$ cat src/rtl/cache_refill_ctrl.sv
// ---------------------------------------------------------------------------
// cache_refill_ctrl
//
// Request-side controller that sits in front of a direct-mapped cache lookup
// block (16-bit byte address, 256 lines, 4 words per line, 133-bit line
// {valid, tag[3:0], w0, w1, w2, w3}). One read request is handled at a time:
// the address is presented to the lookup, a hit is answered straight away,
// and a miss fetches the 4-word block from memory, writes the assembled line
// into the cache array and then answers with the requested word.
//
// Address layout: [15:12] tag, [11:4] index, [3:2] word offset, [1:0] ignored.
//
// Ports:
//   clk_i            clock
//   rst_i            asynchronous, active-low reset
//   req_valid_i      request valid
//   req_ready_o      controller can accept a request (IDLE only)
//   req_addr_i       request byte address
//   resp_valid_o     response valid
//   resp_ready_i     consumer accepts response
//   resp_data_o      returned word
//   resp_hit_o       1 = served from cache, 0 = served after refill
//   lookup_addr_o    address driven to the cache lookup (last latched address)
//   lookup_hit_i     hit from the cache lookup (combinational on lookup_addr_o)
//   lookup_data_i    data word from the cache lookup
//   mem_req_valid_o  block-read request valid
//   mem_req_ready_i  memory accepts the block-read request
//   mem_req_addr_o   block-aligned address {tag, index, 4'b0}
//   mem_rvalid_i     read-data beat valid
//   mem_rdata_i      read-data beat
//   line_we_o        one-cycle cache line write strobe
//   line_index_o     line index to write
//   line_data_o      line to write {1'b1, tag, w0, w1, w2, w3}
//
// Optional feature (macro CACHE_STATS_EN):
//   hit_count_o      saturating count of lookups that hit
//   miss_count_o     saturating count of lookups that missed
// ---------------------------------------------------------------------------
module cache_refill_ctrl #(
   parameter int MEM_BEATS = 4
) (
   input  logic         clk_i,
   input  logic         rst_i,
   input  logic         req_valid_i,
   output logic         req_ready_o,
   input  logic [15:0]  req_addr_i,
   output logic         resp_valid_o,
   input  logic         resp_ready_i,
   output logic [31:0]  resp_data_o,
   output logic         resp_hit_o,
   output logic [15:0]  lookup_addr_o,
   input  logic         lookup_hit_i,
   input  logic [31:0]  lookup_data_i,
   output logic         mem_req_valid_o,
   input  logic         mem_req_ready_i,
   output logic [15:0]  mem_req_addr_o,
   input  logic         mem_rvalid_i,
   input  logic [31:0]  mem_rdata_i,
   output logic         line_we_o,
   output logic [7:0]   line_index_o,
   output logic [132:0] line_data_o
`ifdef CACHE_STATS_EN
   ,
   output logic [15:0]  hit_count_o,
   output logic [15:0]  miss_count_o
`endif
);

   // The line format and the 2-bit beat counter only work for 4-word blocks.
   generate
      if (MEM_BEATS != 4) begin : g_beats_check
         $error("cache_refill_ctrl: MEM_BEATS must be 4");
      end
   endgenerate

   localparam logic [1:0] LAST_BEAT = 2'(MEM_BEATS - 1);

   typedef enum logic [2:0] {
      S_IDLE,
      S_LOOKUP,
      S_MREQ,
      S_FILL,
      S_WRITE,
      S_RESP
   } state_t;

   state_t           state;
   state_t           next_state;
   logic [15:0]      addr_q;
   logic [1:0]       beat_cnt;
   logic [3:0][31:0] fill_buf;

   // State register.
   always_ff @(posedge clk_i or negedge rst_i) begin
      if (!rst_i) begin
         state <= S_IDLE;
      end else begin
         state <= next_state;
      end
   end

   // Next-state logic. LOOKUP and WRITE always last exactly one cycle.
   always_comb begin
      next_state = state;
      case (state)
         S_IDLE:   if (req_valid_i) next_state = S_LOOKUP;
         S_LOOKUP: next_state = lookup_hit_i ? S_RESP : S_MREQ;
         S_MREQ:   if (mem_req_ready_i) next_state = S_FILL;
         S_FILL:   if (mem_rvalid_i && (beat_cnt == LAST_BEAT)) next_state = S_WRITE;
         S_WRITE:  next_state = S_RESP;
         S_RESP:   if (resp_ready_i) next_state = S_IDLE;
         default:  next_state = S_IDLE;
      endcase
   end

   // Output decode. Strobes and the memory/line buses are forced to zero
   // outside their own states so nothing downstream sees stale values.
   always_comb begin
      req_ready_o     = 1'b0;
      resp_valid_o    = 1'b0;
      mem_req_valid_o = 1'b0;
      mem_req_addr_o  = '0;
      line_we_o       = 1'b0;
      line_index_o    = '0;
      line_data_o     = '0;
      case (state)
         S_IDLE: req_ready_o = 1'b1;
         S_MREQ: begin
            mem_req_valid_o = 1'b1;
            mem_req_addr_o  = {addr_q[15:4], 4'b0000};
         end
         S_WRITE: begin
            line_we_o    = 1'b1;
            line_index_o = addr_q[11:4];
            line_data_o  = {1'b1, addr_q[15:12],
                            fill_buf[0], fill_buf[1], fill_buf[2], fill_buf[3]};
         end
         S_RESP: resp_valid_o = 1'b1;
         default: ;
      endcase
   end

   assign lookup_addr_o = addr_q;

   // Datapath: latched address, beat counter, fill buffer and the response
   // registers. Beats are stored in arrival order (beat k is word k), and the
   // beat matching the requested offset is captured as the response word so
   // RESP needs no extra mux. Beats arriving outside FILL fall through.
   always_ff @(posedge clk_i or negedge rst_i) begin
      if (!rst_i) begin
         addr_q      <= '0;
         beat_cnt    <= '0;
         fill_buf    <= '0;
         resp_data_o <= '0;
         resp_hit_o  <= 1'b0;
      end else begin
         case (state)
            S_IDLE: begin
               if (req_valid_i) addr_q <= req_addr_i;
            end
            S_LOOKUP: begin
               if (lookup_hit_i) begin
                  resp_data_o <= lookup_data_i;
                  resp_hit_o  <= 1'b1;
               end
            end
            S_MREQ: begin
               if (mem_req_ready_i) beat_cnt <= '0;
            end
            S_FILL: begin
               if (mem_rvalid_i) begin
                  fill_buf[beat_cnt] <= mem_rdata_i;
                  if (beat_cnt == addr_q[3:2]) resp_data_o <= mem_rdata_i;
                  beat_cnt <= beat_cnt + 2'd1;
               end
            end
            S_WRITE: begin
               resp_hit_o <= 1'b0;
            end
            default: ;
         endcase
      end
   end

`ifdef CACHE_STATS_EN
   // Every lookup leaves LOOKUP after one cycle, so each LOOKUP cycle bumps
   // exactly one of the two counters; both stick at all-ones.
   always_ff @(posedge clk_i or negedge rst_i) begin
      if (!rst_i) begin
         hit_count_o  <= '0;
         miss_count_o <= '0;
      end else if (state == S_LOOKUP) begin
         if (lookup_hit_i) begin
            if (hit_count_o != 16'hFFFF) hit_count_o <= hit_count_o + 16'd1;
         end else begin
            if (miss_count_o != 16'hFFFF) miss_count_o <= miss_count_o + 16'd1;
         end
      end
   end
`endif

endmodule

$ cat config.mk
export PLATFORM = ihp-sg13g2
export DESIGN_NAME = cache_refill_ctrl
export DESIGN_NICKNAME = d
export VERILOG_FILES = /design/src/rtl/cache_refill_ctrl.sv
export SDC_FILE = /design/constraint.sdc
export NUM_CORES = 1
export LEC_CHECK = 0
export ABC_AREA = 0
export BUFFER_PORTS_ARGS = -buffer_cell sg13g2_buf_1
export CORE_ASPECT_RATIO = 1.75
export CORE_MARGIN = 20
export CORE_UTILIZATION = 35
export CTS_CLUSTER_DIAMETER = 30
export DETAILED_ROUTE_END_ITERATION = 12
export GPL_ROUTABILITY_DRIVEN = 0
export PLACE_DENSITY_LB_ADDON = 0.1
export SLEW_MARGIN = 20
export SYNTH_ARGS = -nofsm -noshare
export SYNTH_HDL_FRONTEND = slang
export SYNTH_SLANG_ARGS = --single-unit
$ cat constraint.sdc
create_clock -name clk_i -period 2.96 [get_ports clk_i]
set_clock_uncertainty 0.1 [all_clocks]
set_input_delay 0.444 -clock clk_i [delete_from_list [all_inputs] [get_ports clk_i]]
set_output_delay 0.444 -clock clk_i [all_outputs]
set_load 0.02 [all_outputs]
==> out/metrics.yaml, run 1 <==
finalWorstSetupSlack_ns: 0.4905
io_buffers: 292
drv_fanout: 1
clock_path_buffers: 3
vias: 6079
finalCriticalPeriod_ns: 2.470
hold_path.class: "input pin to flop"
cts_tree: "done"
cp.arrival_ns: 1.93
crit_fanout: 8
end_kind: "primary output"
final_cell_mix: "buf_1, dfrbpq_1, and2_1, mux2_1, inv_1"
status: "finished with violations"
wl_metal2_um: 18790
metal3_length_um: 18140
fin_crit_sh_pct: 83.43
design_area_mm2: 0.01895
regToRegSetupSlack_ns: 0.92
place_area_mm2: 0.01739
initial_core_util_pct: 35.42
fin_nets: 1191
dr.pass1.iters: 4
drive_gt1_share_pct: 5.935
routed_wl_um: 37100
worst_pin_slew_ns: 0.5667
syn_avg_cell_area_um2: 21.16
tns_ns: 0
power_density_mw_per_mm2: 531.4
yosysWarnings: 1
die_h_um: 315.1
wl_per_cell_um: 33.36
final_common_cell: "buf_1"
postLayoutCoreUtil_pct: 44.35
ys_ff_latch: 182
die_x_um: 197.2
stdcell_count: 1112
routed-wl-metal4_um: 170
reg2reg_depth: 8
drt_first_iter_violations: 254
p_leak_nw: 1604
max-vdd-ir-drop_v: 0.004251
clkTransAtPathRegs_ns: 0.03
finalHoldViolations: 0
reg2reg_from: "state[0]"
r2r-end: "fill_buf[47]"
syn_area_mm2: 0.01513
grt_pass1_vias: 6947
whs_path_depth: 3
h-tree-depth: 5
cts_made_buffers: 49
synth_seq_area_share_pct: 58.93
yosys-mux-area-fraction_pct: 17.27
cp-endpoint: "line_data_o[64]"
yosys.area_share.simple_pct: 12.58
syn_to_final_growth_pct: 25.22
core_area_mm2: 0.04272
slew_headroom_pct: 77.40
ant_nets: 0
worst_hold_slack_ns: 0.1454
clk_latency_ns: 0.37
drcViolationCount: 0
dp_cells: 1053
ctsHoldBuffers: 0
cts-root-buf: "buf_8"
antenna_found_initial: 0
cts_setup_buffers: 0
diodes: 0
nWellTaps: 0
synth_compound_area_share_pct: 3.993
synth_comb_area_leader: "multiplexers"
dp_slack_ns: 0.8499
die-area_mm2: 0.06212
overflow: 0
grt_start_max_net_pins: 17
post_cts_resized: 0
synth_cells: 715
grt_pass1_wl_um: 54960
slew_violations: 0
grt_use_total_pct: 8.084
crit_path_start_kind: "flop"
critical_path_class: "flop to primary output"
setup_viol: 0
power_mw: 10.07
vias_per_cell: 5.467
grt_setup_unrepaired: "no"
ios: 297
floorplan.rows: 72
violations: "fanout limit"
maxCapViolCount: 0
fmax_mhz: 404.9
synth-xor-area-share_pct: 0.1919
crit_path_start: "state[0]"
synthDistinctLibCells: 26
hpwl_um: 29850
cts.sinks: 182
worst_ep_required_time_ns: 2.42
-- cell type report --
| class | count | area, µm² |
|---|---|---|
| Clock inverter | 10 | 54.43 |
| Inverter | 70 | 381.0 |
| Sequential cell | 182 | 8916 |
| Tie cell | 4 | 29.03 |
| Clock buffer | 49 | 1504 |
| Multi-Input combinational cell | 406 | 5149 |
| Timing Repair Buffer | 391 | 2912 |
| Fill cell | 2539 | 23770 |
-- sequential cells by signal, indices dropped and copies added, names as in the netlist --
register	cells
beat_cnt	2
fill_buf	128
lookup_addr_o	16
resp_data_o	32
resp_hit_o	1
state	3
-- how the worst min path moves through the flow --
stage,startpoint,endpoint,slack (ns)
floorplan,fill_buf[54],fill_buf[54],0.20
global placement,resp_data_o[31],resp_data_o[31],0.19
detailed placement,resp_data_o[16],resp_data_o[16],0.19
CTS,lookup_data_i[21],resp_data_o[21],0.1
global route,lookup_data_i[25],resp_data_o[25],0.11
finish,lookup_data_i[28],resp_data_o[28],0.15
-- synth_stat cells, drive strengths merged --
master	instances	share of area, %
a21o	3	0.25
a21oi	3	0.18
a221oi	32	3.1
a22oi	1	0.072
and2	154	9.2
and3	1	0.084
buf	56	4.5
dfrbpq	182	59
inv	70	2.5
mux2	144	17
nand2	1	0.048
nand2b	5	0.30
nand3	1	0.060
nand3b	1	0.084
nor2	37	1.8
nor2b	2	0.12
nor3	8	0.62
nor4	1	0.072
o21ai	7	0.42
or2	3	0.18
tielo	1	0.048
xor2	2	0.19
-- per-layer routing --
layer,vias up,GRT usage (%),part of all wire (%)
Metal1,3285,-,-
Metal4,0,0,0.46
Metal2,2760,18.90,51
Metal5,-,0,0
Metal3,34,13.94,49
-- power by group --
group,switching (mW),internal [mW]
Clock,0.779,1.61
Sequential,0.449,4.91
Combinational,1.24,1.07
-- critical path, stage by stage, from the launching register on --
cell      delay, ns
dfrbpq_1       0.21
buf_1          0.11
nor3_1         0.40
buf_8          0.21
buf_4          0.11
buf_1          0.16
buf_1          0.13
and2_1         0.10
buf_1          0.12
-- kinds of logic (layout without fill, tap and decap cells) --
family                 after synthesis  in the layout
buffers and inverters              126            520
XOR/XNOR                             2              2
flip-flops                         182            182
multiplexers                       144            144
other                                1              4
AND/OR/NAND/NOR                    214            214
AO/OA/AOI/OAI                       46             46
Power figures use the tool's default switching activity.
==> run 2: changes to the inputs <==
==> constraint.sdc (replaced) <==
create_clock -name clk_i -period 2.6 [get_ports clk_i]
set_clock_uncertainty 0.1 [all_clocks]
set_input_delay 0.39 -clock clk_i [delete_from_list [all_inputs] [get_ports clk_i]]
set_output_delay 0.39 -clock clk_i [all_outputs]
set_load 0.02 [all_outputs]
==> run 2 against run 1 <==
Against the previous run: the run still ends with fanout limit unresolved; clock power rose by 14%; register-to-register slack got worse by 0.21 ns; non-clock buffer count did not move; highest routed layer unchanged.
==> out/metrics.yaml, run 2 (synthesis results as in run 1) <==
status: "finished with violations"
violations: "fanout limit"
largest_register_ffs: 128
overflow: 0
clock_path_buffers: 3
drive_gt1_share_pct: 5.845
cp.arrival_ns: 1.77
die_x_um: 197.2
fin_crit_sh_pct: 87.03
p_sw_mw: 2.791
p_leak_nw: 1593
fillers: 2588
floorplan.rows: 72
slew_headroom_pct: 87.04
ant_nets: 0
pwr-share-clk_pct: 23.9
finalHoldViolations: 0
top_register: "fill_buf"
worst_ep_required_time_ns: 2.11
intPower_mw: 8.612
cts-root-buf: "buf_8"
ctsHoldBuffers: 0
diodes: 0
dr.pass1.iters: 4
dp_slack_ns: 0.6634
grt_pass1_vias: 7031
pwr-share-comb_pct: 22.7
syn_to_final_growth_pct: 24.95
worst_pin_slew_ns: 0.3250
maxCapViolCount: 0
cts_made_buffers: 49
antenna_found_initial: 0
vias_per_cell: 5.496
seqPwrFrac_pct: 53.4
h-tree-depth: 5
slew_violations: 0
grt_pass1_wl_um: 54340
cts_setup_buffers: 0
io_buffers: 292
wl_per_cell_um: 32.96
crit_path_start_kind: "flop"
die-area_mm2: 0.06212
grt_setup_unrepaired: "no"
worst_hold_slack_ns: 0.08654
power_mw: 11.41
setup_viol: 0
drcViolationCount: 0
seqCellArea_mm2: 0.008916
drt_first_iter_violations: 195
routed_wl_um: 36660
end_kind: "primary output"
initial_core_util_pct: 35.42
finalWorstSetupSlack_ns: 0.3372
post_cts_resized: 0
drv_fanout: 1
slowest_stage: "dfrbpq_1"
power_density_mw_per_mm2: 603.3
crit_path_start: "state[0]"
design_area_mm2: 0.01891
final_cell_mix: "buf_1, dfrbpq_1, and2_1, mux2_1, inv_1"
clkTransAtPathRegs_ns: 0.03
min_from: "lookup_data_i[25]"
grt_use_total_pct: 8.027
clk_latency_ns: 0.38
hold_path.class: "input pin to flop"
hpwl_um: 29930
reg2reg_from: "state[0]"
cts.sinks: 182
vias: 6112
cp_common_cell: "buf_1"
fin_nets: 1191
place_area_mm2: 0.01735
die_h_um: 315.1
core_area_mm2: 0.04272
crit_fanout: 8
multi_input_area_mm2: 0.005149
grt_start_max_net_pins: 17
cts_tree: "done"
nWellTaps: 0
finalCriticalPeriod_ns: 2.263
critPathMaxStageDelay_ns: 0.18
max-vdd-ir-drop_v: 0.004670
swShare_pct: 24.47
ios: 297
critical_path_class: "flop to primary output"
tns_ns: 0
fmax_mhz: 441.9
final_common_cell: "buf_1"
path_cells: "buf_1 > nor3_1 > buf_2 > buf_1 > buf_1 > buf_1 > and2_1 > buf_1"
## run 2: cell count changes in the layout (fill, tap and decap cells not counted)
cell	change
buf_4	+1
buf_2	+1
buf_1	+1
buf_8	-3
## run 2: worst max-delay path: cells and delay by family (launching register included)
family                 cells  cell delay [ns]
DFF                        1             0.18
and+or+nand+nor            2             0.27
buffers and inverters      6             0.93
## run 2: power groups by stage
stage | combinational [mW] | clock, mW | sequential (mW)
6_report | 2.58 | 2.73 | 6.09
5_1_grt | 2.85 | 2.89 | 6.22
4_1_cts | 2.64 | 2.77 | 6.12
3_5_place_dp | 2.64 | 0 | 6.13
3_3_place_gp | 2.62 | 0 | 6.13
2_1_floorplan | 1.64 | 0 | 6.13
## run 2: stage by stage
step,cells,util [%]
2_1_floorplan,718,-
3_3_place_gp,1053,40.61
3_5_place_dp,1053,40.61
4_1_cts,1112,44.26
5_1_grt,1112,44.26
6_report,1112,44.26
## run 2: cell type report
cell class                      instances  share of cell area, %
Clock buffer                           49                  7.956
Tie cell                                4                 0.1536
Clock inverter                         10                 0.2879
Timing Repair Buffer                  391                  15.19
Multi-Input combinational cell        406                  27.24
Sequential cell                       182                  47.16
Inverter                               70                  2.015
## run 2: per-layer routing
metal	global-route usage, %	routed length (µm)	vias to the layer above
Metal2	18.11	17920	2773
Metal3	14.31	18250	48
Metal4	0.05013	489	0
Metal5	0	0	-
Metal1	-	-	3291
## run 2: worst paths after layout
| path | end | slack [ns] | depth (start not counted) |
|---|---|---|---|
| max | line_data_o[116] | 0.34 | 8 |
| min | resp_data_o[25] | 0.09 | 3 |
| max reg2reg | fill_buf[18] | 0.71 | 7 |
| min reg2reg | resp_data_o[9] | 0.19 | 2 |
| max in group asynchronous | fill_buf[66] | 1.54 | 4 |
| min in group asynchronous | fill_buf[21] | 0.31 | 2 |
==> run 3: changes to the inputs <==
--- a/config.mk
+++ b/config.mk
@@ -9,7 +9,7 @@
 export BUFFER_PORTS_ARGS = -buffer_cell sg13g2_buf_1
 export CORE_ASPECT_RATIO = 1.75
 export CORE_MARGIN = 20
-export CORE_UTILIZATION = 35
+export CORE_UTILIZATION = 40
 export CTS_CLUSTER_DIAMETER = 30
 export DETAILED_ROUTE_END_ITERATION = 12
 export GPL_ROUTABILITY_DRIVEN = 0
==> run 3 against run 2 <==
Against the previous run: the run still ends with fanout limit unresolved; maximum frequency up 4.3%; critical endpoint is now line_data_o[56]; register-to-register slack worse by 0.02 ns; total power about the same.
==> out/metrics.yaml, run 3 (synthesis results as in run 1) <==
power_density_mw_per_mm2: 602.1
nWellTaps: 0
ctsHoldBuffers: 0
vias: 6077
vias_per_cell: 5.460
antenna_found_initial: 0
whs_path_depth: 3
hpwl_um: 28580
power_mw: 11.40
core_area_mm2: 0.03708
worst_ep_required_time_ns: 2.11
status: "finished with violations"
setup_viol: 0
fin_crit_sh_pct: 83.45
drcViolationCount: 0
stdcell_count: 1113
ios: 297
drive_gt1_share_pct: 6.199
p_leak_nw: 1255
slew_headroom_pct: 83.26
h-tree-depth: 5
routed_wl_um: 35610
overflow: 0
diodes: 0
ant_nets: 0
dp_cells: 1054
use_metal2_pct: 20.16
post_cts_resized: 0
regToRegSetupSlack_ns: 0.69
critical_path_class: "flop to primary output"
grt_use_metal4_pct: 0
dr.pass1.iters: 4
cp.arrival_ns: 1.68
drv_fanout: 1
wl_per_cell_um: 32.00
clk_latency_ns: 0.37
initial_core_util_pct: 40.81
busiest_layer: "Metal2"
final_cell_mix: "buf_1, dfrbpq_1, and2_1, mux2_1, inv_1"
max-vdd-ir-drop_v: 0.004431
io_buffers: 292
grt_use_total_pct: 8.572
die_h_um: 297.3
clkTransAtPathRegs_ns: 0.03
violations: "fanout limit"
maxCapViolCount: 0
crit_path_start: "state[2]"
floorplan.rows: 67
cts_made_buffers: 49
metal3_length_um: 17120
worst_pin_slew_ns: 0.4198
grt_setup_unrepaired: "no"
grt_start_max_net_pins: 17
hold_path.class: "input pin to flop"
die_x_um: 187.0
end_kind: "primary output"
die-area_mm2: 0.05560
slew_violations: 0
crit_path_start_kind: "flop"
finalCriticalPeriod_ns: 2.170
clock_path_buffers: 3
reg2reg_from: "state[0]"
r2r-end: "fill_buf[50]"
routed-wl-metal4_um: 154
grt_pass1_wl_um: 52570
fmax_mhz: 460.9
cts_tree: "done"
crit_fanout: 8
tns_ns: 0
postLayoutCoreUtil_pct: 51.05
reg2reg_depth: 7
top_register: "fill_buf"
cts.sinks: 182
syn_to_final_growth_pct: 25.11
min_from: "lookup_data_i[18]"
finalHoldViolations: 0
cts_setup_buffers: 0
cts-root-buf: "buf_8"
hold_path_end: "resp_data_o[18]"
largest_register_ffs: 128
wl_metal2_um: 18340
final_common_cell: "buf_1"
gr-usage-metal3_pct: 14.56
fin_nets: 1192
drt_first_iter_violations: 253
grt_pass1_vias: 6851
## run 3: cell count changes in the layout (fill, tap and decap cells not counted)
cell / previous run / this run
buf_4: 2 / 1
buf_8: 33 / 34
buf_2: 11 / 15
buf_1: 378 / 375
## run 3: how the worst max path moves through the flow
| stage | to | slack (ns) | cells after the start |
|---|---|---|---|
| 2_1_floorplan | line_data_o[0] | 1.19 | 7 |
| 3_3_place_gp | fill_buf[49] | 0.75 | 7 |
| 3_5_place_dp | fill_buf[51] | 0.71 | 7 |
| 4_1_cts | line_data_o[56] | 0.41 | 8 |
| 5_1_grt | line_data_o[56] | 0.27 | 8 |
| 6_report | line_data_o[56] | 0.43 | 8 |
## run 3: routing by layer
metal / share of wire (%) / up-vias
Metal5: 0 / -
Metal3: 48 / 27
Metal4: 0.43 / 0
Metal1: - / 3284
Metal2: 51 / 2766
## run 3: cell type report
| class | count | area, µm² |
|---|---|---|
| inverters | 70 | 381.0 |
| tie cells | 4 | 29.03 |
| multi-input cells | 406 | 5149 |
| clock inverters | 10 | 54.43 |
| clock buffers | 49 | 1504 |
| fillers | 2081 | 18150 |
| repair buffers | 392 | 2896 |
| flip-flops and latches | 182 | 8916 |
## run 3: worst max-delay path: stages (launching register included)
cell and delay [ns]:
dfrbpq_1 0.20, inv_1 0.06, nor3_1 0.12, buf_2 0.19, buf_1 0.16, buf_1 0.15
buf_1 0.17, and2_1 0.13, buf_1 0.12
## run 3: metrics by stage
| step | worst slack (ns) | area [µm²] | hold WS [ns] |
|---|---|---|---|
| 2_1_floorplan | 1.187 | 15150 | 0.1979 |
| 3_3_place_gp | 0.7482 | 17370 | 0.1852 |
| 3_5_place_dp | 0.7057 | 17370 | 0.1884 |
| 4_1_cts | 0.4132 | 18930 | 0.05556 |
| 5_1_grt | 0.2743 | 18930 | 0.06633 |
| 6_report | 0.4303 | 18930 | 0.09751 |
## run 3: where the power goes
part	total (mW)	switching, mW	internal, mW
registers	6.06	0.469	5.59
logic	2.60	1.42	1.19
clock network	2.73	0.895	1.84
total	11.4	2.78	8.62
